**src/rtl/cheby_mac_seq.sv**
```systemverilog
// ============================================================================
//  Module   : cheby_mac_seq
//  Purpose  : Walks the Chebyshev T_k ROM, multiplies each entry by a stored
//             coefficient and emits one rounded Q1.15 sample y = sum c_k*T_k.
//  Options  : define CHEBY_SAT_EN to clamp the result and add the o_sat port.
//  Revision : 1.0 - initial release
// ============================================================================
`default_nettype none

module cheby_mac_seq #(
    parameter int DATA_W  = 16,
    parameter int ADDR_W  = 3,
    parameter int N_TERMS = 8,
    parameter int ACC_W   = 35
) (
    input  logic              c_clk,
    input  logic              c_rst_n,
    input  logic              c_start,
    input  logic              i_coef_we,
    input  logic [ADDR_W-1:0] i_coef_addr,
    input  logic [DATA_W-1:0] i_coef_data,
    output logic [ADDR_W-1:0] o_rom_address,
    output logic              c_rom_ce,
    output logic              c_rom_read_en,
    output logic              c_rom_tri_output,
    input  logic [DATA_W-1:0] i_rom_data,
    output logic [DATA_W-1:0] o_result,
    output logic              o_valid,
`ifdef CHEBY_SAT_EN
    output logic              o_sat,
`endif
    output logic              o_busy
);

    localparam int PROD_W = 2 * DATA_W;
    localparam logic [ADDR_W-1:0]       K_LAST   = ADDR_W'(N_TERMS - 1);
    localparam logic [ADDR_W:0]         N_LIMIT  = (ADDR_W+1)'(N_TERMS);
    localparam logic signed [ACC_W-1:0] RND_HALF = ACC_W'(2 ** (DATA_W - 2));

    typedef enum logic [1:0] {
        S_IDLE  = 2'd0,
        S_FETCH = 2'd1,
        S_DRAIN = 2'd2,
        S_DONE  = 2'd3
    } state_t;

    state_t                    state_q, state_d;
    logic [ADDR_W-1:0]         k_q, k_d;
    logic                      drain_q, drain_d;
    logic signed [PROD_W-1:0]  prod_q;
    logic                      prod_vld_q;
    logic signed [ACC_W-1:0]   acc_q;
    logic signed [DATA_W-1:0]  coef_q [2**ADDR_W];
    logic [DATA_W-1:0]         result_q;

    logic signed [PROD_W-1:0]  w_rom_ext;
    logic signed [PROD_W-1:0]  w_coef_ext;
    logic signed [PROD_W-1:0]  w_prod;
    logic signed [ACC_W-1:0]   w_prod_ext;
    logic signed [ACC_W-1:0]   w_rnd;
    logic [DATA_W-1:0]         w_res;
    logic                      w_coef_wr;
    logic                      w_start;
    logic                      w_finish;

    // ------------------------------------------------------------------
    // Control FSM
    // ------------------------------------------------------------------
    always_ff @(posedge c_clk or negedge c_rst_n) begin
        if (!c_rst_n) begin
            state_q <= S_IDLE;
            k_q     <= '0;
            drain_q <= 1'b0;
        end else begin
            state_q <= state_d;
            k_q     <= k_d;
            drain_q <= drain_d;
        end
    end

    always_comb begin
        state_d          = state_q;
        k_d              = k_q;
        drain_d          = drain_q;
        c_rom_ce         = 1'b0;
        c_rom_read_en    = 1'b0;
        c_rom_tri_output = 1'b1;
        o_busy           = 1'b0;
        o_valid          = 1'b0;
        case (state_q)
            S_IDLE: begin
                if (c_start) begin
                    state_d = S_FETCH;
                    k_d     = '0;
                end
            end
            S_FETCH: begin
                c_rom_ce         = 1'b1;
                c_rom_read_en    = 1'b1;
                c_rom_tri_output = 1'b0;
                o_busy           = 1'b1;
                if (k_q == K_LAST) begin
                    state_d = S_DRAIN;
                    k_d     = '0;
                    drain_d = 1'b0;
                end else begin
                    k_d = k_q + ADDR_W'(1);
                end
            end
            // Two drain cycles: one for the last product to land in the
            // accumulator, one to round and register the result.
            S_DRAIN: begin
                o_busy = 1'b1;
                if (drain_q) begin
                    state_d = S_DONE;
                end else begin
                    drain_d = 1'b1;
                end
            end
            S_DONE: begin
                o_valid = 1'b1;
                state_d = S_IDLE;
            end
            default: state_d = S_IDLE;
        endcase
    end

    assign o_rom_address = k_q;
    assign w_start       = (state_q == S_IDLE) && c_start;
    assign w_finish      = (state_q == S_DRAIN) && drain_q;
    assign w_coef_wr     = i_coef_we && !o_busy && ({1'b0, i_coef_addr} < N_LIMIT);

    // ------------------------------------------------------------------
    // Multiply / accumulate pipeline
    // ------------------------------------------------------------------
    assign w_rom_ext  = {{DATA_W{i_rom_data[DATA_W-1]}}, i_rom_data};
    assign w_coef_ext = {{DATA_W{coef_q[k_q][DATA_W-1]}}, coef_q[k_q]};
    assign w_prod     = w_rom_ext * w_coef_ext;
    assign w_prod_ext = {{(ACC_W-PROD_W){prod_q[PROD_W-1]}}, prod_q};
    assign w_rnd      = acc_q + RND_HALF;

    always_ff @(posedge c_clk or negedge c_rst_n) begin
        if (!c_rst_n) begin
            prod_q     <= '0;
            prod_vld_q <= 1'b0;
            acc_q      <= '0;
        end else begin
            prod_vld_q <= (state_q == S_FETCH);
            if (state_q == S_FETCH) begin
                prod_q <= w_prod;
            end
            if (w_start) begin
                acc_q <= '0;
            end else if (prod_vld_q) begin
                acc_q <= acc_q + w_prod_ext;
            end
        end
    end

    always_ff @(posedge c_clk or negedge c_rst_n) begin
        if (!c_rst_n) begin
            for (int i = 0; i < 2**ADDR_W; i++) begin
                coef_q[i] <= '0;
            end
        end else if (w_coef_wr) begin
            coef_q[i_coef_addr] <= i_coef_data;
        end
    end

    // ------------------------------------------------------------------
    // Output rounding (round half up) and optional clamp
    // ------------------------------------------------------------------
`ifdef CHEBY_SAT_EN
    localparam logic signed [ACC_W-1:0] SAT_MAX =
        {{(ACC_W-DATA_W+1){1'b0}}, {(DATA_W-1){1'b1}}};
    localparam logic signed [ACC_W-1:0] SAT_MIN =
        {{(ACC_W-DATA_W+1){1'b1}}, {(DATA_W-1){1'b0}}};

    logic signed [ACC_W-1:0] w_r;
    logic                    w_hi;
    logic                    w_lo;
    logic                    sat_q;

    assign w_r  = w_rnd >>> (DATA_W - 1);
    assign w_hi = (w_r > SAT_MAX);
    assign w_lo = (w_r < SAT_MIN);

    always_comb begin
        w_res = DATA_W'(w_r);
        if (w_hi) begin
            w_res = SAT_MAX[DATA_W-1:0];
        end else if (w_lo) begin
            w_res = SAT_MIN[DATA_W-1:0];
        end
    end

    always_ff @(posedge c_clk or negedge c_rst_n) begin
        if (!c_rst_n) begin
            sat_q <= 1'b0;
        end else if (w_finish) begin
            sat_q <= w_hi || w_lo;
        end
    end

    assign o_sat = sat_q;
`else
    assign w_res = DATA_W'(w_rnd >>> (DATA_W - 1));
`endif

    always_ff @(posedge c_clk or negedge c_rst_n) begin
        if (!c_rst_n) begin
            result_q <= '0;
        end else if (w_finish) begin
            result_q <= w_res;
        end
    end

    assign o_result = result_q;

endmodule

`default_nettype wire

```
**config.mk**
```make
export PLATFORM = asap7
export DESIGN_NAME = cheby_mac_seq
export DESIGN_NICKNAME = d
export VERILOG_FILES = /design/src/rtl/cheby_mac_seq.sv
export SDC_FILE = /design/constraint.sdc
export NUM_CORES = 1
export LEC_CHECK = 0
export BUFFER_PORTS_ARGS = -buffer_cell BUFx2_ASAP7_75t_R
export CAP_MARGIN = 5
export CORE_ASPECT_RATIO = 0.7
export CORE_MARGIN = 1
export CORE_UTILIZATION = 65
export CORNER = BC
export DETAILED_ROUTE_END_ITERATION = 16
export GPL_TIMING_DRIVEN = 0
export PLACE_DENSITY = 0.83
export SLEW_MARGIN = 15
export SYNTH_ARGS = -nofsm -noshare
export SYNTH_HDL_FRONTEND = slang
export SYNTH_SLANG_ARGS = --single-unit
```
**constraint.sdc**
```tcl
# times in ps, capacitances in fF
create_clock -name c_clk -period 1360 [get_ports c_clk]
set_input_delay 272 -clock c_clk [delete_from_list [all_inputs] [get_ports c_clk]]
set_output_delay 272 -clock c_clk [all_outputs]
set_load 10 [all_outputs]
```
==> results.json, run 1 <==
{
  "core_um2": 474.8,
  "r2r-start": "o_rom_address[1]",
  "avgSynthCellArea_um2": 0.1248,
  "ys_ff_latch": 213,
  "wl_m3_um": 3346,
  "antenna_cells": 0,
  "globalRoute.busiestLayer": "M2",
  "wl_m2_um": 2247,
  "yosys-top-cells-area": "DFFASRHQNx1, FAx1, INVx1",
  "grt_pass1_wl_um": 11450,
  "slowest_delay_ps": 67,
  "cts_hold_buf": 0,
  "r2r_slack_ps": 368,
  "synthFlopType": "DFFASRHQNx1",
  "hpwl_um": 5831,
  "hold_viol": 0,
  "syn_area_um2": 315.3,
  "cts.clk_slew.worst_paths_ps": 22,
  "syn_inst": 2526,
  "cp-startpoint": "o_rom_address[1]",
  "grt_util_m4": 0.06675,
  "worstMarginPinSlew_ps": 149.9,
  "final_cell_mix": "INVx1, FAx1, NAND2x1",
  "cts_buffer_depth": 3,
  "first_pass_iters": 7,
  "grtUsagem2": 0.3878,
  "ant_nets": 0,
  "portBuffers": 50,
  "synth_top_area_frac": 0.2561,
  "synth.yosys.warnings": 1,
  "grt_pass1_vias": 21190,
  "ff2ff_path_depth": 33,
  "synth_top_area_cell": "DFFASRHQNx1",
  "fmax_ghz": 1.008,
  "routed_wl_um": 7276,
  "dieWidth_um": 28.32,
  "status": "finished, final reports clean",
  "setup_viol": 0,
  "clk_latency_ps": 64,
  "post-route-min-period_ps": 991.7,
  "slew_viol_final": 0,
  "cp_slowest_cell": "FAx1",
  "wl_m4_um": 1526,
  "die_h_um": 20.43,
  "root_buffer": "BUFx8",
  "die_area_um2": 578.5,
  "gp_congestion": 0.6549,
  "via_count": 22880,
  "clock_sinks": 213,
  "arrival_ps": 1039,
  "cts_made_buffers": 12,
  "drc_errors": 0,
  "layout_commonest_cell": "INVx1",
  "cts_tree": "built",
  "reg2reg_to": "prod_q[29]",
  "finalClockSkew_ps": 6.806,
  "hold_path_class": "flop to flop",
  "h-tree-depth": 1,
  "cp-endpoint": "prod_q[29]",
  "cts_setup_buffers": 0,
  "grt_max_degree": 78,
  "nets": 3083,
  "critPathCaptureType": "flop",
  "path_common_cell": "BUFx2",
  "wl_per_cell_um": 2.443,
  "synthArstFlopShare": 1.000,
  "vias_per_cell": 7.682,
  "cp.required_ps": 1408,
  "top_level_ports": 63,
  "critPathMaxFanout": 10,
  "post_cts_resized": 0,
  "critPathKind": "flop to flop",
  "relSlewSlack": 0.5316,
  "setup_tns_ps": 0,
  "num_rows": 67,
  "finalCritPeriodShare": 0.7292,
  "rsz0062_at_grt": "no",
  "drive_gt1_frac": 0.3423,
  "initial_core_util": 0.6641,
  "drt-initial-drc-count": 688,
  "area_growth_pct": 7.557,
  "start_kind": "flop",
  "ys_types": 47,
  "maxCapViolations": 0,
  "yosysSeqAreaShare": 0.2561,
  "grt_overflow": 0,
  "track_usage": 0.1549,
  "use_m3": 0.2910
}
## how the worst min path moves through the flow
| stage | cells after the start | slack [ps] | startpoint | to |
|---|---|---|---|---|
| 6_report | 1 | 38 | o_result[9] | o_result[9] |
| 5_1_grt | 1 | 40 | o_result[3] | o_result[3] |
| 4_1_cts | 1 | 38 | o_result[9] | o_result[9] |
| 3_5_place_dp | 1 | 38 | o_result[9] | o_result[9] |
| 3_3_place_gp | 1 | 38 | o_result[9] | o_result[9] |
| 2_1_floorplan | 1 | 37 | o_result[11] | o_result[11] |
## stage by stage
| step | hold slack (ps) | instances | setup WS, ps | util | cell area (um2) |
|---|---|---|---|---|---|
| after global placement | 38.08 | 2956 | 390.5 | 0.7016 | 333.1 |
| after CTS | 38.26 | 2978 | 388.9 | 0.7142 | 339.1 |
| after global routing | 39.74 | 2978 | 352.4 | 0.7142 | 339.1 |
| after detailed placement | 38.11 | 2958 | 383.3 | 0.7030 | 333.8 |
| after floorplan | 36.86 | 2738 | 440.6 | - | 324.5 |
| final | 37.91 | 2978 | 368.3 | 0.7142 | 339.1 |
## worst max-delay path, delay by kind of cell (launching register included)
kind                     cells  cell delay, ps
AO/OA/AOI/OAI                7             154
AND/OR/NAND/NOR              6             103
flip-flops                   1              63
adder cells (fa/ha/maj)     10             356
buffers and inverters        8             220
XOR/XNOR                     2              59
## cells in the mapped netlist (4+ instances only)
cell,number
AO22x1,6
OAI21x1,39
OA22x2,4
XOR2x2,58
NOR2x1,107
XNOR2x2,109
INVx1,468
OAI22x1,5
AO221x1,12
OA211x2,64
BUFx2,148
NAND2x1,217
AND3x1,113
FAx1,240
OR3x1,69
AND2x2,209
DFFASRHQNx1,213
AO21x1,92
NOR3x1,5
OA31x2,4
OR2x2,41
XNOR2x1,4
MAJx2,70
OA21x2,154
AND4x1,8
AOI21x1,24
## flip-flops by register name (all words and copies together), names as in the netlist
register,cells
state_q,2
prod_q,31
o_rom_address,3
coef_q,128
o_result,16
drain_q,1
acc_q,31
prod_vld_q,1
## per-layer routing
| metal | vias up | share of wire |
|---|---|---|
| M1 | 7671 | - |
| M2 | 12630 | 0.31 |
| M3 | 2397 | 0.46 |
| M4 | 170 | 0.21 |
| M5 | 8 | 0.021 |
| M6 | 0 | 0.00055 |
| M7 | - | 0 |
## cell type report
cell class              count  area, um2
multi-input cells        1685      201.7
inverters                 470      20.65
flip-flops and latches    213      80.74
clock inverters             3     0.7144
clock buffers              17      4.607
plain buffers             157      12.16
fillers                  2373      135.7
well taps                 168      4.899
tie cells                 213      9.317
repair buffers             52      4.330
## cell families (layout without fill, tap and decap cells)
family | Yosys count | in the layout | synth area share
other | 1 | 213 | 0.0001387
AOI/OAI and AO/OA | 419 | 419 | 0.1455
adders and majority gates | 310 | 310 | 0.1845
and+or+nand+nor | 785 | 785 | 0.2225
xor gates and xnor gates | 171 | 171 | 0.08718
buffers and inverters | 627 | 699 | 0.1041
DFF | 213 | 213 | 0.2561
Power of run 1 is not shown: default switching activity piles up to over one toggle a cycle in this logic, so the estimate is an artifact.
==> run 2, diff against run 1 <==
CORE_UTILIZATION = 64   (was 65)
PLACE_DENSITY = 0.82   (was 0.83)
clock period = 990 ps   (was 1360 ps; I/O delays follow)
==> run 2 against run 1 <==
  * Register-to-register slack got worse by 350 ps
  * Cell area rose by 0.49%
  * Fmax rose by 2.1%
  * Sequential share of layout area fell by 0.12 points
  * Setup slack got worse by 350 ps
  * Cell count rose by 0.67%
==> results.json, run 2 (synthesis gave the netlist of run 1 again) <==
{
  "start_kind": "flop",
  "vias_per_cell": 7.674,
  "critPathCaptureType": "flop",
  "antenna_cells": 0,
  "die_area_um2": 586.8,
  "first_pass_iters": 4,
  "r2r-start": "o_rom_address[1]",
  "grt_pass1_vias": 20870,
  "largest_registers": "coef_q: 128 flops, acc_q: 31 flops, prod_q: 31 flops",
  "finalClockSkew_ps": 8.872,
  "drc_errors": 0,
  "cp_slowest_cell": "FAx1",
  "cts.clk_slew.worst_paths_ps": 24,
  "grt_pass1_wl_um": 11260,
  "ant_nets": 0,
  "arrival_ps": 1020,
  "hpwl_um": 5829,
  "area_growth_pct": 8.080,
  "min_from": "o_result[11]",
  "clock_sinks": 213,
  "cts_made_buffers": 12,
  "post_cts_resized": 0,
  "hold_path_depth": 1,
  "setup_tns_ps": 0,
  "die_h_um": 20.57,
  "wl_per_cell_um": 2.434,
  "nFillCells": 2542,
  "track_usage": 0.1484,
  "maxCapViolations": 0,
  "h-tree-depth": 1,
  "routed_wl_um": 7298,
  "post-route-min-period_ps": 971.1,
  "relSlewSlack": 0.4034,
  "core_um2": 485.8,
  "root_buffer": "BUFx8",
  "cts_buffer_depth": 3,
  "via_count": 23010,
  "cts_hold_buf": 0,
  "portBuffers": 50,
  "hold_viol": 0,
  "critPathKind": "flop to flop",
  "critPathMaxFanout": 10,
  "r2r_slack_ps": 19,
  "largest_reg_flops": 128,
  "dieWidth_um": 28.53,
  "cp.required_ps": 1038,
  "num_rows": 68,
  "worstMarginPinSlew_ps": 190.9,
  "slew_viol_final": 0,
  "grt_max_degree": 69,
  "final_cell_mix": "INVx1, FAx1, NAND2x1",
  "nets": 3100,
  "drive_gt1_frac": 0.3463,
  "reg2reg_to": "prod_q[29]",
  "grt_overflow": 0,
  "largest-register": "coef_q",
  "cts_tree": "built",
  "status": "finished, final reports clean",
  "gp_congestion": 0.6489,
  "top_level_ports": 63,
  "cts_setup_buffers": 0,
  "setup_viol": 0,
  "layout_commonest_cell": "INVx1",
  "initial_core_util": 0.6489,
  "ff2ff_path_depth": 33,
  "finalCritPeriodShare": 0.9809,
  "rsz0062_at_grt": "no",
  "path_common_cell": "BUFx2",
  "fmax_ghz": 1.030,
  "holdPathEnd": "o_result[11]",
  "hold_path_class": "flop to flop",
  "clk_latency_ps": 65,
  "slowest_delay_ps": 68,
  "drt-initial-drc-count": 656
}
## run 2: through the flow
stage | cells | hold slack [ps] | setup slack (ps) | cell area (um2) | utilization
2_1_floorplan | 2738 | 36.86 | 125.1 | 324.5 | -
3_3_place_gp | 2959 | 38.16 | 28.31 | 333.2 | 0.6858
3_5_place_dp | 2962 | 38.38 | 21.75 | 334.2 | 0.6879
4_1_cts | 2982 | 38.52 | 16.62 | 339.3 | 0.6985
5_1_grt | 2998 | 39.50 | 1.808 | 340.7 | 0.7014
6_report | 2998 | 38.02 | 18.88 | 340.7 | 0.7014
## run 2: worst max-delay path by stage
stage                                 from          to  slack [ps]  cells after the start
final                     o_rom_address[1]  prod_q[29]          19                     33
after global routing      o_rom_address[1]  prod_q[29]           2                     34
after CTS                 o_rom_address[1]  prod_q[29]          17                     33
after detailed placement  o_rom_address[1]  prod_q[29]          22                     33
after global placement    o_rom_address[1]  prod_q[29]          28                     34
after floorplan           o_rom_address[1]  prod_q[29]         125                     34
## run 2: routing by layer
metal / vias up / wire length (um) / GRT usage
M5: 10 / 111 / 0.01295
M1: 7702 / - / -
M4: 163 / 1505 / 0.06750
M6: 2 / 6 / 0
M7: - / 5 / 0.0009524
M2: 12820 / 2269 / 0.3698
M3: 2305 / 3399 / 0.2801
## run 2: worst max-delay path: cells and delay by family (launching register included)
family,cells,cell delay (ps)
buffers and inverters,10,251
flip-flops,1,63
adder cells (fa/ha/maj),10,344
AO/OA/AOI/OAI,7,155
AND/OR/NAND/NOR,4,59
XOR/XNOR,2,61
## run 2: layout make-up
cell class | instances | area [um2] | area share
Clock inverter | 4 | 0.8456 | 0.002482
Timing Repair Buffer | 69 | 6.051 | 0.01776
Buffer | 157 | 12.16 | 0.03569
Inverter | 470 | 20.65 | 0.06059
Tap cell | 171 | 4.986 | 0.01463
Clock buffer | 16 | 4.316 | 0.01267
Tie cell | 213 | 9.317 | 0.02734
Multi-Input combinational cell | 1685 | 201.7 | 0.5919
Sequential cell | 213 | 80.74 | 0.2370
Power of run 2 is left out for the same reason.
==> run 3, diff against run 2 <==
CORE_ASPECT_RATIO = unset   (was 0.7)
REMOVE_ABC_BUFFERS = 1   (was unset)
==> run 3 against run 2 <==
  * Utilization is 1.9 points lower
  * Non-clock buffer count is 145 lower
  * Cell area is 3.1% lower
  * Fmax is 3.1% higher
  * Register-to-register slack better by 29 ps
  * Global-route usage is 3.3 points lower
  * Critical path depth is 6 lower
  * Die area is 0.24% lower
  * Wire length is 25% lower
  * Clock skew is 1.7 ps lower
  * Sequential share of layout area is 0.75 points higher
  * Highest routed layer is now M5
==> results.json, run 3 (synthesis gave the netlist of run 1 again) <==
{
  "status": "finished, final reports clean",
  "portBuffers": 62,
  "via_count": 20420,
  "slowest_delay_ps": 109,
  "crit_family": "adder cells",
  "layout_commonest_cell": "INVx1",
  "dieWidth_um": 24.19,
  "setup_viol": 0,
  "r2r_slack_ps": 48,
  "post-route-min-period_ps": 942.2,
  "grt_pass1_wl_um": 9237,
  "grt_overflow": 0,
  "die_h_um": 24.19,
  "num_rows": 81,
  "wl_per_cell_um": 1.915,
  "cts_made_buffers": 13,
  "grt_pass1_vias": 19670,
  "antenna_cells": 0,
  "hold_path_class": "flop to flop",
  "wl_m2_um": 1775,
  "path_common_cell": "MAJx2",
  "cp-startpoint": "o_rom_address[2]",
  "initial_core_util": 0.6511,
  "critPathCaptureType": "flop",
  "fin_area_um2": 330.2,
  "nFillCells": 2438,
  "hpwl_um": 4207,
  "drt-initial-drc-count": 478,
  "ant_nets": 0,
  "fmax_ghz": 1.061,
  "core_um2": 484.2,
  "finalCritPeriodShare": 0.9517,
  "cp.required_ps": 1036,
  "path_buf_inv": 2,
  "clk_latency_ps": 64,
  "drive_gt1_frac": 0.3120,
  "h-tree-depth": 1,
  "cts_buffer_depth": 3,
  "first_pass_iters": 4,
  "area_growth_pct": 4.750,
  "gp_congestion": 0.6080,
  "vias_per_cell": 7.178,
  "dpl-instance-area_um2": 324.3,
  "arrival_ps": 988,
  "reg2reg_to": "prod_q[29]",
  "cp_slowest_cell": "DFFASRHQNx1",
  "cp-endpoint": "prod_q[29]",
  "critPathKind": "flop to flop",
  "cts.clk_slew.worst_paths_ps": 14,
  "top_level_ports": 63,
  "routed_wl_um": 5449,
  "root_buffer": "BUFx8",
  "track_usage": 0.1156,
  "clock_sinks": 213,
  "largest_reg_flops": 128,
  "wl_m3_um": 3014,
  "finalClockSkew_ps": 7.211,
  "crit_cells": 27,
  "rsz0062_at_grt": "no",
  "largest-register": "coef_q",
  "die_area_um2": 585.4,
  "cts_tree": "built",
  "final_cell_mix": "INVx1, FAx1, NAND2x1",
  "maxCapViolations": 0,
  "relSlewSlack": 0.2355,
  "critPathMaxFanout": 23,
  "start_kind": "flop",
  "wl_m4_um": 544,
  "slew_viol_final": 0,
  "nets": 2956,
  "ff2ff_path_depth": 27,
  "drc_errors": 0,
  "hold_viol": 0,
  "worstMarginPinSlew_ps": 244.7,
  "largest_registers": "coef_q: 128 flops, acc_q: 31 flops, prod_q: 31 flops",
  "top_layer": "M5",
  "grt_max_degree": 78,
  "r2r-start": "o_rom_address[2]"
}
[run 3: cell count changes in the layout (fill, tap and decap cells not counted), sizes merged]
cell / before / now
BUF: 242 / 97
INV: 472 / 474
CKINVDC: 2 / 1
[run 3: cell type report]
| type | instances | area (um2) | area share |
|---|---|---|---|
| Multi-Input combinational cell | 1685 | 201.7 | 0.6109 |
| Sequential cell | 213 | 80.74 | 0.2445 |
| Inverter | 470 | 20.66 | 0.06256 |
| Tie cell | 213 | 9.317 | 0.02821 |
| Timing Repair Buffer | 81 | 8.150 | 0.02468 |
| Tap cell | 162 | 4.724 | 0.01430 |
| Clock buffer | 16 | 4.214 | 0.01276 |
| Clock inverter | 5 | 0.6998 | 0.002119 |
[run 3: how the worst min path moves through the flow]
stage,start,cells past startpoint,slack [ps],end
2_1_floorplan,o_result[11],1,37,o_result[11]
3_3_place_gp,o_result[3],1,38,o_result[3]
3_5_place_dp,o_result[3],1,38,o_result[3]
4_1_cts,o_result[3],1,38,o_result[3]
5_1_grt,o_result[3],1,40,o_result[3]
6_report,o_result[3],1,38,o_result[3]
[run 3: worst register-to-register path, delay by kind of cell (launching register included)]
| family | cells | stage delay (ps) |
|---|---|---|
| AOI/OAI and AO/OA | 5 | 118 |
| xor gates and xnor gates | 3 | 90 |
| adders and majority gates | 10 | 324 |
| buffers and inverters | 2 | 77 |
| DFF | 1 | 109 |
| and+or+nand+nor | 7 | 208 |
[run 3: metrics by stage]
step                  util  setup WS (ps)  TNS [ps]  std cells  hold WS [ps]
floorplan                -         -47.87    -101.1       2581         36.86
global placement    0.6642         -151.6     -1005       2805         37.90
detailed placement  0.6698         -9.964    -9.964       2816         38.14
CTS                 0.6805          9.342         0       2840         38.31
global route        0.6820          18.49         0       2845         39.69
finish              0.6820          47.80         0       2845         37.91
[run 3: per-layer routing]
layer | global-route usage | vias up
M2 | 0.2616 | 11630
M1 | - | 7415
M5 | 0.01789 | 0
M3 | 0.2649 | 1278
M6 | 0 | 0
M4 | 0.01562 | 96
M7 | 0.00009565 | -
[run 3: timing repair]
item | 4_1_cts | 5_1_grt
pin swaps | 1 | 1
setup buffers | 3 | 3
hold buffers | 0 | 0
setup endpoints to repair | 1 | 2
gates resized for setup | 0 | 1
Power of run 3 is left out for the same reason.
